File: src/rtl/rat_int_ctrl_pkg.sv
// Shared types and constants for the RAT interrupt controller.
// Holds the FSM state encoding, the register offsets and the fixed-priority selector.
package rat_int_pkg;

    typedef enum logic [1:0] {
        ST_IDLE    = 2'd0,
        ST_ASSERT  = 2'd1,
        ST_SERVICE = 2'd2
    } st_e;

    localparam logic [1:0] OFS_MASK = 2'd0;
    localparam logic [1:0] OFS_PEND = 2'd1;
    localparam logic [1:0] OFS_ID   = 2'd2;

    localparam int ID_W = 3;

    // Index 0 wins: scan from the top so the lowest set bit is written last.
    function automatic logic [ID_W-1:0] lowest_set(input logic [7:0] v);
        lowest_set = '0;
        for (int i = 7; i >= 0; i--) begin
            if (v[i]) lowest_set = ID_W'(i);
        end
    endfunction

endpackage

File: src/rtl/rat_int_ctrl_if.sv
// CPU-side bus of the interrupt controller: INT/INT_ACK request pair plus the RAT I/O port.
// IO_STRB qualifies PORT_ID/OUT_PORT for exactly one cycle and is always accepted; INT stays
// high until the control unit returns a one-cycle INT_ACK (or the request is withdrawn).
interface rat_int_if;
    logic       INT;
    logic       INT_ACK;
    logic       IO_STRB;
    logic [7:0] PORT_ID;
    logic [7:0] OUT_PORT;
    logic [7:0] RD_DATA;
    logic       RD_HIT;

    modport master (
        input  INT, RD_DATA, RD_HIT,
        output INT_ACK, IO_STRB, PORT_ID, OUT_PORT
    );

    modport slave (
        output INT, RD_DATA, RD_HIT,
        input  INT_ACK, IO_STRB, PORT_ID, OUT_PORT
    );
endinterface

File: src/rtl/rat_irq_edge.sv
// Per-bit synchroniser chain followed by a rising-edge detector.
// edge_o is high for one cycle when the synchronised input goes 0 -> 1.
module rat_irq_edge #(
    parameter int WIDTH       = 8,
    parameter int SYNC_STAGES = 2
) (
    input  logic             clk,
    input  logic             rst,
    input  logic [WIDTH-1:0] async_i,
    output logic [WIDTH-1:0] edge_o
);

    logic [WIDTH-1:0] sync_q [SYNC_STAGES];
    logic [WIDTH-1:0] sync_d [SYNC_STAGES];
    logic [WIDTH-1:0] prev_q;
    logic [WIDTH-1:0] prev_d;

    always_comb begin
        sync_d[0] = async_i;
        for (int s = 1; s < SYNC_STAGES; s++) begin
            sync_d[s] = sync_q[s-1];
        end
        prev_d = sync_q[SYNC_STAGES-1];
    end

    always_ff @(posedge clk) begin
        if (rst) begin
            for (int s = 0; s < SYNC_STAGES; s++) begin
                sync_q[s] <= '0;
            end
            prev_q <= '0;
        end else begin
            for (int s = 0; s < SYNC_STAGES; s++) begin
                sync_q[s] <= sync_d[s];
            end
            prev_q <= prev_d;
        end
    end

    assign edge_o = sync_q[SYNC_STAGES-1] & ~prev_q;

endmodule

File: src/rtl/rat_int_ctrl.sv
// Fixed-priority interrupt controller presenting one request at a time on the RAT INT line.
// Sources latch as pending on a rising edge; the ID is held from acknowledge until EOI.
module rat_int_ctrl
    import rat_int_pkg::*;
#(
    parameter int         N_SRC       = 8,
    parameter logic [7:0] BASE_PORT   = 8'h20,
    parameter int         SYNC_STAGES = 2
) (
    input  logic             CLK,
    input  logic             RESET,
    input  logic [N_SRC-1:0] IRQ,
    rat_int_if.slave         bus,
    output st_e              dbg_state
);

    localparam logic [8:0] SRC_MASK_W = (9'd1 << N_SRC) - 9'd1;
    localparam logic [7:0] SRC_MASK   = SRC_MASK_W[7:0];

    logic [N_SRC-1:0] irq_edge;
    logic [7:0]       edge_vec;

    rat_irq_edge #(
        .WIDTH       (N_SRC),
        .SYNC_STAGES (SYNC_STAGES)
    ) u_edge (
        .clk     (CLK),
        .rst     (RESET),
        .async_i (IRQ),
        .edge_o  (irq_edge)
    );

    always_comb begin
        edge_vec = '0;
        edge_vec[N_SRC-1:0] = irq_edge;
    end

    st_e             state_q, state_d;
    logic            int_q, int_d;
    logic            active_q, active_d;
    logic [ID_W-1:0] id_q, id_d;
    logic [7:0]      mask_q, mask_d;
    logic [7:0]      pend_q, pend_d;

    // Offset arithmetic wraps, so anything below BASE_PORT lands far above 2.
    logic [7:0] ofs;
    logic       hit;
    logic       wr_mask, wr_pend, wr_id;

    assign ofs     = bus.PORT_ID - BASE_PORT;
    assign hit     = (ofs < 8'd3);
    assign wr_mask = bus.IO_STRB && hit && (ofs[1:0] == OFS_MASK);
    assign wr_pend = bus.IO_STRB && hit && (ofs[1:0] == OFS_PEND);
    assign wr_id   = bus.IO_STRB && hit && (ofs[1:0] == OFS_ID);

    logic [7:0] eligible;
    logic [7:0] w1c_clr;
    logic [7:0] ack_clr;

    assign eligible = pend_q & mask_q;
    assign w1c_clr  = wr_pend ? bus.OUT_PORT : 8'h00;

    always_comb begin
        state_d  = state_q;
        int_d    = int_q;
        id_d     = id_q;
        active_d = active_q;
        mask_d   = wr_mask ? (bus.OUT_PORT & SRC_MASK) : mask_q;
        ack_clr  = '0;

        unique case (state_q)
            ST_IDLE: begin
                int_d = 1'b0;
                if (eligible != 8'h00) begin
                    id_d    = lowest_set(eligible);
                    state_d = ST_ASSERT;
                    int_d   = 1'b1;
                end
            end
            ST_ASSERT: begin
                if (bus.INT_ACK) begin
                    ack_clr[id_q] = 1'b1;
                    active_d      = 1'b1;
                    state_d       = ST_SERVICE;
                    int_d         = 1'b0;
                end else if (!eligible[id_q]) begin
                    state_d = ST_IDLE;
                    int_d   = 1'b0;
                end
            end
            ST_SERVICE: begin
                int_d = 1'b0;
                if (wr_id) begin
                    active_d = 1'b0;
                    state_d  = ST_IDLE;
                end
            end
            default: begin
                state_d  = ST_IDLE;
                int_d    = 1'b0;
                active_d = 1'b0;
            end
        endcase

        // A fresh edge outranks any clear landing in the same cycle.
        pend_d = ((pend_q & ~w1c_clr & ~ack_clr) | edge_vec) & SRC_MASK;
    end

    always_ff @(posedge CLK) begin
        if (RESET) begin
            state_q  <= ST_IDLE;
            int_q    <= 1'b0;
            id_q     <= '0;
            active_q <= 1'b0;
            mask_q   <= '0;
            pend_q   <= '0;
        end else begin
            state_q  <= state_d;
            int_q    <= int_d;
            id_q     <= id_d;
            active_q <= active_d;
            mask_q   <= mask_d;
            pend_q   <= pend_d;
        end
    end

    always_comb begin
        bus.RD_DATA = 8'h00;
        if (hit) begin
            unique case (ofs[1:0])
                OFS_MASK: bus.RD_DATA = mask_q;
                OFS_PEND: bus.RD_DATA = pend_q;
                OFS_ID:   bus.RD_DATA = {active_q, 4'b0000, id_q};
                default:  bus.RD_DATA = 8'h00;
            endcase
        end
    end

    assign bus.RD_HIT = hit;
    assign bus.INT    = int_q;
    assign dbg_state  = state_q;

endmodule

File: src/flat_wrapper.sv
// flat-port wrapper written by rule: the top's interface ports become plain ports
module rat_int_ctrl_flat import rat_int_pkg::*;
#(
    parameter int         N_SRC       = 8,
    parameter logic [7:0] BASE_PORT   = 8'h20,
    parameter int         SYNC_STAGES = 2
)
  (CLK, RESET, IRQ, dbg_state, bus_INT, bus_RD_DATA, bus_RD_HIT, bus_INT_ACK, bus_IO_STRB, bus_PORT_ID, bus_OUT_PORT);
  rat_int_if bus_i ();
  input  logic CLK;
  input  logic RESET;
  input  logic [N_SRC-1:0] IRQ;
  output st_e dbg_state;
  output wire logic [$bits(bus_i.INT)-1:0] bus_INT;
  output wire logic [$bits(bus_i.RD_DATA)-1:0] bus_RD_DATA;
  output wire logic [$bits(bus_i.RD_HIT)-1:0] bus_RD_HIT;
  input wire logic [$bits(bus_i.INT_ACK)-1:0] bus_INT_ACK;
  input wire logic [$bits(bus_i.IO_STRB)-1:0] bus_IO_STRB;
  input wire logic [$bits(bus_i.PORT_ID)-1:0] bus_PORT_ID;
  input wire logic [$bits(bus_i.OUT_PORT)-1:0] bus_OUT_PORT;
  assign bus_INT = bus_i.INT;
  assign bus_RD_DATA = bus_i.RD_DATA;
  assign bus_RD_HIT = bus_i.RD_HIT;
  assign bus_i.INT_ACK = bus_INT_ACK;
  assign bus_i.IO_STRB = bus_IO_STRB;
  assign bus_i.PORT_ID = bus_PORT_ID;
  assign bus_i.OUT_PORT = bus_OUT_PORT;
  rat_int_ctrl #(.N_SRC(N_SRC), .BASE_PORT(BASE_PORT), .SYNC_STAGES(SYNC_STAGES)) u_core (.CLK(CLK), .RESET(RESET), .IRQ(IRQ), .bus(bus_i), .dbg_state(dbg_state));
endmodule
File: config.mk
export PLATFORM = ihp-sg13g2
export DESIGN_NAME = rat_int_ctrl_flat
export DESIGN_NICKNAME = d
export VERILOG_FILES = /design/src/rtl/rat_int_ctrl_pkg.sv /design/src/rtl/rat_int_ctrl_if.sv /design/src/rtl/rat_irq_edge.sv /design/src/rtl/rat_int_ctrl.sv /design/src/flat_wrapper.sv
export SDC_FILE = /design/constraint.sdc
export NUM_CORES = 1
export LEC_CHECK = 0
export BUFFER_PORTS_ARGS = -buffer_cell sg13g2_buf_1
export CAP_MARGIN = 20
export CORE_MARGIN = 25
export CORE_UTILIZATION = 60
export CTS_BUF_LIST = sg13g2_buf_4 sg13g2_buf_8
export DETAILED_ROUTE_END_ITERATION = 7
export PLACE_DENSITY = 0.85
export SYNTH_ARGS = -nofsm -noshare
export SYNTH_HDL_FRONTEND = slang
export SYNTH_HIERARCHICAL = 1
export SYNTH_SLANG_ARGS = --single-unit
File: constraint.sdc
create_clock -name CLK -period 2.06 [get_ports CLK]
set_input_delay 0.103 -clock CLK [delete_from_list [all_inputs] [get_ports CLK]]
set_output_delay 0.103 -clock CLK [all_outputs]
set_load 0.02 [all_outputs]
# --- After elaboration in Yosys (flattened, before gate mapping) ---
# Memory sizes are Yosys's and may differ from the RTL's.
# Index checks and enable logic that the tools add are counted.
totals:
  reg_bits: 31
  ramBits: 16
  input_bits: 28
  wordCells: 76
  memories: 1
op_classes:
  addsub: 1
  n_lt_le_gt_ge: 3
  eq_ne: 8
  mux: 34
  n_bitwise: 11
  reduce_logical: 11
mem_list:
  columns: ["name", "depth", "word_bits", "read_ports", "rd_clocked_by_memory_dff", "wr", "line_no", "rtl"]
  rows:
  - ["u_core.u_edge.sync_q", 2, 8, 2, 0, 2, "rat_irq_edge.sv:13", "logic [WIDTH-1:0] sync_q [SYNC_STAGES];"]
op_table:
  columns: ["op", "count"]
  rows:
  - ["2-to-1 mux 8 bit", 6]
  - ["AND 8 bit", 4]
  - ["2-to-1 mux 3 bit", 8]
  - ["inverter 8 bit", 3]
  - ["case mux 8 bit (3 select lines)", 1]
  - ["2-to-1 mux 1 bit", 10]
  - ["< comparator 8 x 2 -> 1 bit, second input constant", 1]
  - ["2-to-1 mux 2 bit", 4]
  - ["OR 8 bit", 1]
  - ["nonzero test 8 bit", 1]
  - ["subtractor 8 x 6 -> 8 bit, second input constant", 1]
  - ["case mux 2 bit (3 select lines)", 1]
  - ["AND reduction 3 bit", 2]
  - ["logical AND 1 bit", 5]
  - ["equality test 2 x 1 -> 1 bit, second input constant", 2]
  - ["equality test 2 bit, second input constant", 2]
  - ["zero test 2 bit", 2]
  - ["< comparator 3 x 4 -> 1 bit, second input constant", 1]
  - ["inequality test 2 x 1 -> 1 bit, second input constant", 2]
  - ["binary-select mux 1 bit (select 3 bit)", 1]
  - ["demux 1 bit (select 3 bit)", 1]
  - ["greater-or-equal comparator 3 x 1 -> 1 bit, second input constant", 1]
  - ["inequality test 3 bit, second input constant", 1]
  - ["case mux 1 bit (3 select lines)", 1]
  - ["other kinds (5)", 6]

# --- Logic depth before layout (Yosys ltp) ---
depth:
  depth_word: 9
  mapped_depth: 6

# --- By module ---
# Netlist, hierarchy kept.
modules_own_cells:
  columns: ["mod", "instances", "cells_per_inst", "area_each_um2"]
  rows:
  - ["rat_int_ctrl", 1, 199, 2929.9]
  - ["rat_irq_edge", 1, 60, 1681.9]

# --- Worst setup path after synthesis ---
# OpenSTA, ideal clock, no wires.
synth_path:
  kind: "reg2reg"
  startpoint: "register u_core.state_q[0] (netlist: u_core/dbg_state[0])"
  endpoint: "register u_core.pend_q[0]"
  setup_time_ps: 119
  arrival_time_ps: 765
  t_required_ps: 1941
  slack_ps: 1176
  path_stages_with_launch: 5
  path_buffers: 0
  cell_sequence: "dfrbpq_1 nand3b_1 nor2_1 a21oi_1 a21o_1"
synth_between:
  elab_chain_len: 5
synth_rtl:
  columns: ["element", "line_no", "rtl"]
  rows:
  - ["start: declaration", "rat_int_ctrl.sv:38", "st_e state_q, state_d;"]
  - ["start signal: assignment", "rat_int_ctrl.sv:118", "state_q <= state_d;"]
  - ["equality test 2 x 1 -> 1 bit", "rat_int_ctrl.sv:71", "unique case (state_q)"]
  - ["2-to-1 mux 8 bit", "rat_int_ctrl.sv:71", null]
  - ["inverter 8 bit", "rat_int_ctrl.sv:106", "pend_d = ((pend_q & ~w1c_clr & ~ack_clr) | edge_vec) & SRC_MASK;"]
  - ["AND 8 bit", "rat_int_ctrl.sv:106", null]
  - ["OR 8 bit", "rat_int_ctrl.sv:106", null]
  - ["end signal: assignment", "rat_int_ctrl.sv:123", "pend_q <= pend_d;"]
  - ["end: declaration", "rat_int_ctrl.sv:43", "logic [7:0] pend_q, pend_d;"]
# No other way between the ends.
# A chain may end at the register's enable or synchronous reset.

# --- Worst setup path in the final report ---
layout_path:
  startpoint: "register u_core.state_q[0] (netlist: u_core/dbg_state[0])"
  endpoint: "register u_core.pend_q[6]"
# The elaborated chain is that of the path after synthesis.

==> impl_metrics.csv <==
group,metric,value,unit
power_and_ir_drop,leakagePower,153,nW
finish,nets,380,
cts,tritoncts,"built",
die,coreArea,0.00722,sq mm
place,dp_slack,0.898,ns
setup_path,cp_data_arrival_time,1.18,ns
routing,dr_total_vias,1994,
setup_path,reg2reg_from,"u_core/dbg_state[0]$_SDFFE_PP0P_",
setup_path,cp_top_family,"simple AND/OR/NAND/NOR gates",
routing,wl_per_cell,21.6,um
global_routing,grt_pass1_vias,1995,
die,fp-row-count,22,
yosys,synth.avg_cell_area,17.8,sq um
global_routing,grt_use_total,0.0558,
setup_path,worst_setup_path_end_kind,"register",
finish,final_cells,351,
yosys,yosys_warnings,5,
power_and_ir_drop,combPwrFrac,0.056,
setup_path,slowest_delay,0.25,ns
setup_path,ff2ff_setup_slack,0.99,ns
cts,hold_buffers,0,
setup_path,worstPathCellList,"nand3b_1 -> nor2_1 -> a21oi_1 -> a21o_1",
power_and_ir_drop,clkPwrFrac,0.201,
cts,cts_setup_buffers,0,
power_and_ir_drop,p_seq_frac,0.743,
sta,tightest_slew,0.273,ns
place,hpwl,6.02,mm
routing,first_pass_iters,4,
sta,tns,0,ns
global_routing,grt_pass1_wl,12.1,mm
sta,fin_ws,0.993,ns
setup_path,critPathSlowestCell,"dfrbpq_1",
yosys,syn_inst,259,
yosys,seq_area_frac_synth,0.499,
sta,slew_violations,0,
finish,diodes,0,
sta,post-route-period-util,0.518,
setup_path,start_kind,"register",
sta,slew_headroom,0.891,
sta,skew,0.00534,ns
min_path,hp-class,"in -> reg",
global_routing,antenna_found_initial,0,
yosys,synthDistinctLibCells,30,
setup_path,worst-path-buf-inv,0,
global_routing,grt_overflow,0,
routing,drt_iter0_markers,175,
place,port_buffers,39,
place,globalplace.congestion,0.503,
sta,hold_viol,0,
die,die_w,138,um
sta,finalSetupViolCount,0,
setup_path,ff2ff_path_depth,4,
finish,drive_gt1_frac,0.0969,
setup_path,crit_type,"reg -> reg",
cts,clk_pin_slew_worst_paths,0.05,ns
cts,post_cts_resized,0,
sta,rsz0062_at_grt,"no",
run_status,status,"finished, final reports clean",
setup_path,crit_required,2.18,ns
finish,fill_cells,340,
routing,via_per_inst,5.68,
sta,drv_fanout,0,
die,dieArea,0.0190,sq mm
flow_run,drv_cap,0,
die,fp.dieH,138,um
die,tap-cell-count,0,
cts,cts_made_buffers,9,
yosys,yosys_register_bits,47,
setup_path,reg2reg_to,"u_core/pend_q[6]$_SDFF_PP0_",
die,start_util,0.638,
cts,clock_tree.root_cell,"buf_4",
die,design.portCount,40,
power_and_ir_drop,irDropWorstVdd,3.09,mV
cts,cts_sinks,47,
sta,period_needed,1.07,ns
sta,fmax,937,MHz
finish,layout_commonest_cell,"buf_1",
routing,drc_errors,0,
global_routing,grt_max_degree,9,
yosys,syn_area,0.00461,sq mm
cts,clockBufferDepth,2,
routing,wl,7.60,mm
finish,layout_common_cells,"53 x buf_1, 47 x dfrbpq_1, 47 x tiehi, 30 x a21oi_1, 25 x nor2b_1",
power_and_ir_drop,p_int,1.47,mW
min_path,min_to,"u_core/u_edge/sync_q[0][2]$_SDFF_PP0_",
cts,clock_latency,0.22,ns
cts,htree_levels,3,
min_path,hp-start,"IRQ[2]",
finish,area_delta_synth_final,11.4,%
setup_path,path_max_fanout,7,
routing,postRouteAntennaNets,0,
power_and_ir_drop,p_sw,0.243,mW
place,dp_cells,341,
min_path,hold_depth,2,
power_and_ir_drop,p_sw_frac,0.142,
power_and_ir_drop,p_per_area,334,mW/mm^2
==> synthesized netlist by cell type, drive strengths merged <==
master / count / area share
and2: 16 / 0.031
and4: 1 / 0.0031
nor2: 16 / 0.027
buf: 16 / 0.069
dfrbpq: 47 / 0.50
mux2: 4 / 0.016
a21o: 9 / 0.025
tiehi: 2 / 0.0031
nor3: 3 / 0.0059
nand2b: 12 / 0.024
nor4: 2 / 0.0047
nand3b: 2 / 0.0055
nor2b: 46 / 0.11
inv: 4 / 0.0063
nand4: 10 / 0.024
a22oi: 9 / 0.021
mux4: 2 / 0.017
nand3: 9 / 0.018
a21oi: 30 / 0.059
or2: 2 / 0.0039
o21ai: 12 / 0.024
nand2: 5 / 0.0079
==> power groups by stage <==
stage	sequential, mW	clock [mW]	combinational [mW]
5_1_grt	1.27	0.386	0.107
2_1_floorplan	1.28	0	0.0829
3_5_place_dp	1.29	0	0.0939
6_report	1.27	0.344	0.0968
4_1_cts	1.27	0.357	0.0944
3_3_place_gp	1.29	0	0.0921
==> registers in the layout, summed over array words and instances, names as in the netlist <==
name                  count
u_core/dbg_state          2
u_core/pend_q             8
u_core/mask_q             8
u_core/bus.INT            1
u_core/active_q           1
u_core/u_edge/sync_q     16
u_core/id_q               3
u_core/u_edge/prev_q      8
==> per-stage QoR <==
step / hold slack, ns / power (mW) / util / area, sq um
after global placement: 0.249 / 1.38 / 0.693 / 5000
after CTS: 0.0174 / 1.72 / 0.711 / 5140
after floorplan: 0.201 / 1.37 / - / 4940
final: 0.0345 / 1.71 / 0.711 / 5140
after global routing: 0.00757 / 1.77 / 0.711 / 5140
after detailed placement: 0.254 / 1.38 / 0.693 / 5000
==> logic make-up (layout without fill, tap and decap cells) <==
group                  Yosys count  in the layout  share of synthesized area
flip-flops                      47             47                      0.499
AO/OA/AOI/OAI                   60             60                      0.129
other                            2             47                    0.00315
AND/OR/NAND/NOR                124            124                      0.261
multiplexers                     6              6                     0.0323
buffers and inverters           20             67                     0.0755
==> per-layer routing <==
| layer | wire length [um] | global-route usage |
|---|---|---|
| Metal2 | 4180 | 0.150 |
| Metal3 | 3100 | 0.0813 |
| Metal4 | 299 | 0 |
| Metal5 | 24 | 0 |
==> how the worst max path moves through the flow <==
stage,start,end,depth (start not counted)
finish,u_core/dbg_state[0]$_SDFFE_PP0P_,u_core/pend_q[6]$_SDFF_PP0_,4
global route,u_core/dbg_state[0]$_SDFFE_PP0P_,u_core/pend_q[5]$_SDFF_PP0_,4
CTS,u_core/dbg_state[0]$_SDFFE_PP0P_,u_core/pend_q[5]$_SDFF_PP0_,4
detailed placement,bus_PORT_ID[5],u_core/mask_q[5]$_SDFFE_PP0P_,7
global placement,bus_PORT_ID[5],u_core/mask_q[5]$_SDFFE_PP0P_,7
floorplan,u_core/dbg_state[0]$_SDFFE_PP0P_,u_core/pend_q[0]$_SDFF_PP0_,4
==> area by class of cell <==
cell class                      instances  area [sq um]  share of cell area
Tie cell                               47           341              0.0664
Sequential cell                        47          2300               0.448
Multi-Input combinational cell        190          1950               0.379
Inverter                                4          29.0             0.00565
Timing Repair Buffer                   53           385              0.0748
Clock inverter                          1          5.44             0.00106
Clock buffer                            9           131              0.0254
Note: power is estimated with default switching activity, not from simulation.
